<file path="config.mk">
export PLATFORM = ihp-sg13g2
export DESIGN_NAME = audio_sample_scheduler
export DESIGN_NICKNAME = d
export VERILOG_FILES = /design/src/rtl/audio_sample_scheduler.sv
export SDC_FILE = /design/constraint.sdc
export NUM_CORES = 1
export LEC_CHECK = 0
export ABC_AREA = 1
export BUFFER_PORTS_ARGS = -buffer_cell sg13g2_buf_2
export CORE_UTILIZATION = 35
export DETAILED_ROUTE_END_ITERATION = 8
export PLACE_DENSITY_LB_ADDON = 0.2
export SYNTH_ARGS = -nofsm -noshare
export SYNTH_HDL_FRONTEND = slang
export SYNTH_SLANG_ARGS = --single-unit
</file>
<file path="constraint.sdc">
create_clock -name clk_pixel -period 2.55 [get_ports clk_pixel]
set_input_delay 0.6375 -clock clk_pixel [delete_from_list [all_inputs] [get_ports clk_pixel]]
set_output_delay 0.6375 -clock clk_pixel [all_outputs]
set_load 0.02 [all_outputs]
</file>
<file path="src/rtl/audio_sample_scheduler.sv">
// audio_sample_scheduler
// Buffers up to SAMPLES_PER_PACKET stereo 24-bit pairs and requests a
// data-island slot for them. On grant it freezes a snapshot of the pairs,
// their present bits and the IEC 60958 channel-status frame index for the
// audio sample packet formatter.
//
// state      | meaning
// -----------+-----------------------------------------------------------
// ST_EMPTY   | no pairs buffered
// ST_FILL    | 0 < count < SAMPLES_PER_PACKET, flush timer running
// ST_PENDING | packet_pending high, waiting for grant, flush timer frozen
module audio_sample_scheduler #(
  parameter int unsigned SAMPLES_PER_PACKET = 4,
  parameter int unsigned FLUSH_CYCLES       = 1024
) (
  input  logic         clk_pixel,
  input  logic         reset,
  input  logic [23:0]  audio_sample_l,
  input  logic [23:0]  audio_sample_r,
  input  logic         audio_sample_valid,
  output logic         audio_sample_ready,
  input  logic         packet_grant,
  output logic         packet_pending,
  output logic [7:0]   frame_counter,
  output logic [191:0] audio_sample_word,
  output logic [3:0]   audio_sample_word_present,
  output logic [2:0]   buffer_count
);

  typedef enum logic [1:0] {ST_EMPTY, ST_FILL, ST_PENDING} state_t;

  localparam logic [2:0]  SPP        = 3'(SAMPLES_PER_PACKET);
  localparam logic [15:0] FLUSH_LAST = 16'(FLUSH_CYCLES - 1);

  state_t         state_q, state_d;
  logic [2:0]     count_q, count_d;
  logic [15:0]    timer_q, timer_d;
  logic [7:0]     block_q, block_d;
  logic [191:0]   buf_q, buf_d;
  logic           pending_q, pending_d;
  logic [7:0]     frame_q, frame_d;
  logic [191:0]   word_q, word_d;
  logic [3:0]     present_q, present_d;

  logic           ready;
  logic           accept;
  logic           take;
  logic [8:0]     block_sum;
  logic [2:0]     count_base;

  // A grant frees the whole buffer this cycle, so a pair can be accepted even when full.
  assign ready  = (count_q < SPP) || packet_grant;
  assign accept = audio_sample_valid && ready;
  assign take   = packet_grant && (count_q != 3'd0);

  // Next-state: snapshot on grant, append accepted pair, then pick the state.
  always_comb begin
    state_d    = state_q;
    count_d    = count_q;
    timer_d    = timer_q;
    block_d    = block_q;
    buf_d      = buf_q;
    frame_d    = frame_q;
    word_d     = word_q;
    present_d  = present_q;
    count_base = count_q;
    // 9-bit sum so 190+4 wraps to 2 instead of overflowing the 8-bit index.
    block_sum  = {1'b0, block_q} + {6'd0, count_q};

    if (take) begin
      word_d     = buf_q;
      present_d  = 4'((5'd1 << count_q) - 5'd1);
      frame_d    = block_q;
      block_d    = (block_sum >= 9'd192) ? 8'(block_sum - 9'd192) : block_sum[7:0];
      buf_d      = '0;
      count_base = 3'd0;
      timer_d    = '0;
    end

    count_d = count_base;
    if (accept) begin
      // The new pair goes after whatever survives the grant: slot 0 if the buffer was taken.
      for (int k = 0; k < 4; k++) begin
        if (count_base == 3'(k)) begin
          buf_d[48*k +: 48] = {audio_sample_r, audio_sample_l};
        end
      end
      count_d = count_base + 3'd1;
    end

    if (count_d == 3'd0) begin
      state_d = ST_EMPTY;
    end else if (count_d == SPP) begin
      state_d = ST_PENDING;
    end else if (take || (state_q == ST_EMPTY)) begin
      state_d = ST_FILL;
      timer_d = '0;
    end else if (state_q == ST_PENDING) begin
      state_d = ST_PENDING;
    end else if (timer_q == FLUSH_LAST) begin
      state_d = ST_PENDING;
    end else begin
      state_d = ST_FILL;
      timer_d = timer_q + 16'd1;
    end

    pending_d = (state_d == ST_PENDING);
  end

  // State and registered outputs, synchronous reset discards the buffer.
  always_ff @(posedge clk_pixel) begin
    if (reset) begin
      state_q   <= ST_EMPTY;
      count_q   <= '0;
      timer_q   <= '0;
      block_q   <= '0;
      buf_q     <= '0;
      pending_q <= 1'b0;
      frame_q   <= '0;
      word_q    <= '0;
      present_q <= '0;
    end else begin
      state_q   <= state_d;
      count_q   <= count_d;
      timer_q   <= timer_d;
      block_q   <= block_d;
      buf_q     <= buf_d;
      pending_q <= pending_d;
      frame_q   <= frame_d;
      word_q    <= word_d;
      present_q <= present_d;
    end
  end

  assign audio_sample_ready        = ready;
  assign packet_pending            = pending_q;
  assign frame_counter             = frame_q;
  assign audio_sample_word         = word_q;
  assign audio_sample_word_present = present_q;
  assign buffer_count              = count_q;

endmodule
</file>
==> flow_summary.yaml <==
die:
  die_h_um: 345
  dieArea_sq_mm: 0.119
  pin_count: 261
  core_area_sq_mm: 0.0946
  taps: 0
  start_util_pct: 35.4
  rows: 81
  dieWidth_um: 345
clocking:
  cts_sinks: 425
  cts_hold_buffers: 0
  numCtsBuffers: 63
  postCtsResizedCells: 0
  clk-insertion-delay-late_ps: 290
  cts_tree: "built"
  ctsLongestPathBuffers: 3
  clock-root-buffer: "buf_16"
  cts.reportedPaths.clkPinSlew_ps: 30
  cts_setup_buffers: 0
  htreeDepth: 3
placement:
  post-dp-hpwl_um: 58800
  pre_cts_slack_ps: 277
  port_buffers: 260
  postPlaceCellArea_sq_mm: 0.0397
  gp_congestion: 0.516
routing:
  first_pass_iters: 4
  metal2_length_um: 39600
  drc_errors: 0
  wl_metal4_um: 788
  drt-total-wl_um: 74200
  initialDrtViolationCount: 551
  wl_metal3_um: 33900
  postRouteAntennaNets: 0
  dr_total_vias: 15100
  vias_per_cell: 5.33
  wire_per_inst_um: 26.3
synth:
  avgSynthCellArea_sq_um: 16.9
  synth_xor_xnor_area_share_pct: 0.476
  syn_area_sq_mm: 0.0335
  ys_ff_latch: 425
  synth-simple-area-share_pct: 9.42
  synth_mux_area_share_pct: 0
  synth_comb_area_leader: "compound AO/OA/AOI/OAI gates"
  synth_warnings: 1
  ys_types: 25
  syn-instance-count: 1981
  ys_seq_area_share_pct: 62.1
  synth_compound_area_share_pct: 20.4
global_routing:
  grt_pass1_wl_um: 111000
  grt_pass1_vias: 15600
  antenna_found_initial: 0
  grt_overflow_total: 0
  grt_max_degree: 9
  groute.usage.overall_pct: 7.98
outcome:
  status: "complete, no violations"
timing:
  fin_crit_ps: 1990
  rsz0062_at_grt: "false"
  max_freq_mhz: 503
  finalHoldViolCount: 0
  max_slew.worst_pin.slew_ps: 415
  timing.slew.headroom_pct: 83.5
  maxSlewViolCount: 0
  drv_fanout: 0
  post-route-period-util_pct: 78.0
  setup_viol: 0
  setup_tns_ps: 0
  finalWorstSetupSlack_ps: 560
  skew_ps: 5.48
critical_path:
  end_kind: "flip-flop"
  critPathMaxFanout: 6
  crit_type: "reg -> reg"
  critPathArrivalTime_ps: 2150
  critPathRequiredTime_ps: 2710
  start_kind: "flip-flop"
power:
  power_density_mw_per_mm2: 384
  irDropWorstVdd_mv: 4.87
  p_leak_nw: 3440
  finalPower_mw: 16.4
run:
  drv_cap: 0
finish:
  antennaDiodeCount: 0
  final_cell_mix: "a21oi_1, dfrbpq_1, tiehi, o21ai_1, buf_2"
  drive_gt1_share_pct: 12.9
  final_cell_area_sq_mm: 0.0427
  fillCellCount: 5775
  finalNetCount: 2878
  area.growth.synth_to_final_pct: 27.4
  final_util_pct: 45.1
hold_path:
  hp-class: "reg -> reg"
[flip-flops by register name (all words and copies together), names as in the netlist]
name	flops
state_q	2
buf_q	192
audio_sample_word_present	4
buffer_count	3
timer_q	16
audio_sample_word	192
block_q	8
frame_counter	8
[report_power, final]
group | total, mW | switching, mW | internal [mW]
registers | 9.58 | 0.123 | 9.46
logic | 1.09 | 0.745 | 0.343
clock network | 5.75 | 1.99 | 3.76
[cells in the mapped netlist (all sizes together)]
cell type,n,share of area [%]
xor2,1,0.043
buf,166,3.9
dfrbpq,425,62
a21oi,426,12
o21ai,324,8.8
inv,229,3.7
nand2b,4,0.11
and3,1,0.038
nand3,13,0.35
nor2b,9,0.24
tiehi,1,0.022
nor2,211,4.6
and2,1,0.027
xnor2,10,0.43
nand2,52,1.2
a22oi,3,0.097
nor3,105,2.9
[metrics by stage]
stage	hold WS [ps]	cells
floorplan	290	2405
global placement	274	2761
detailed placement	279	2761
CTS	287	2828
global route	296	2828
finish	284	2828
[cells by family after synthesis]
family,after synthesis
xor+xnor,11
other cells,1
compound gates,753
simple gates,396
buf+inv,395
flops,425
[worst paths after layout]
| check | startpoint | end | slack (ps) | depth (start not counted) |
|---|---|---|---|---|
| max | timer_q[0] | timer_q[7] | 560 | 12 |
| min | audio_sample_word[117] | audio_sample_word[117] | 280 | 2 |
| max reg2reg | timer_q[0] | timer_q[7] | 560 | 12 |
| min reg2reg | audio_sample_word[117] | audio_sample_word[117] | 280 | 2 |
[critical path, stage by stage (launching register included)]
cell,delay [ps]
dfrbpq_1,220
nand2_2,100
nor3_2,170
nand3_1,240
nor3_2,180
nand3_1,100
buf_1,140
nor2b_1,150
nand2_1,80
nand2_1,120
buf_1,180
o21ai_1,100
a21oi_1,90
[routing by layer]
layer / GRT usage (%) / part of all wire (%) / up-vias
Metal4: 0.00709 / 1.1 / 0
Metal5: 0 / 0 / -
Metal2: 19.2 / 53 / 6701
Metal3: 13.2 / 46 / 162
Metal1: - / - / 8208
[cell type report]
class / instances / area, sq um / share of cell area (%)
clock buffers: 66 / 2990 / 7.01
clock inverters: 1 / 5.44 / 0.0127
inverters: 229 / 1250 / 2.92
multi-input cells: 1160 / 10200 / 23.8
flip-flops and latches: 425 / 20800 / 48.8
tie cells: 425 / 3080 / 7.22
repair buffers: 522 / 4390 / 10.3
(Power assumes the default switching activity.)
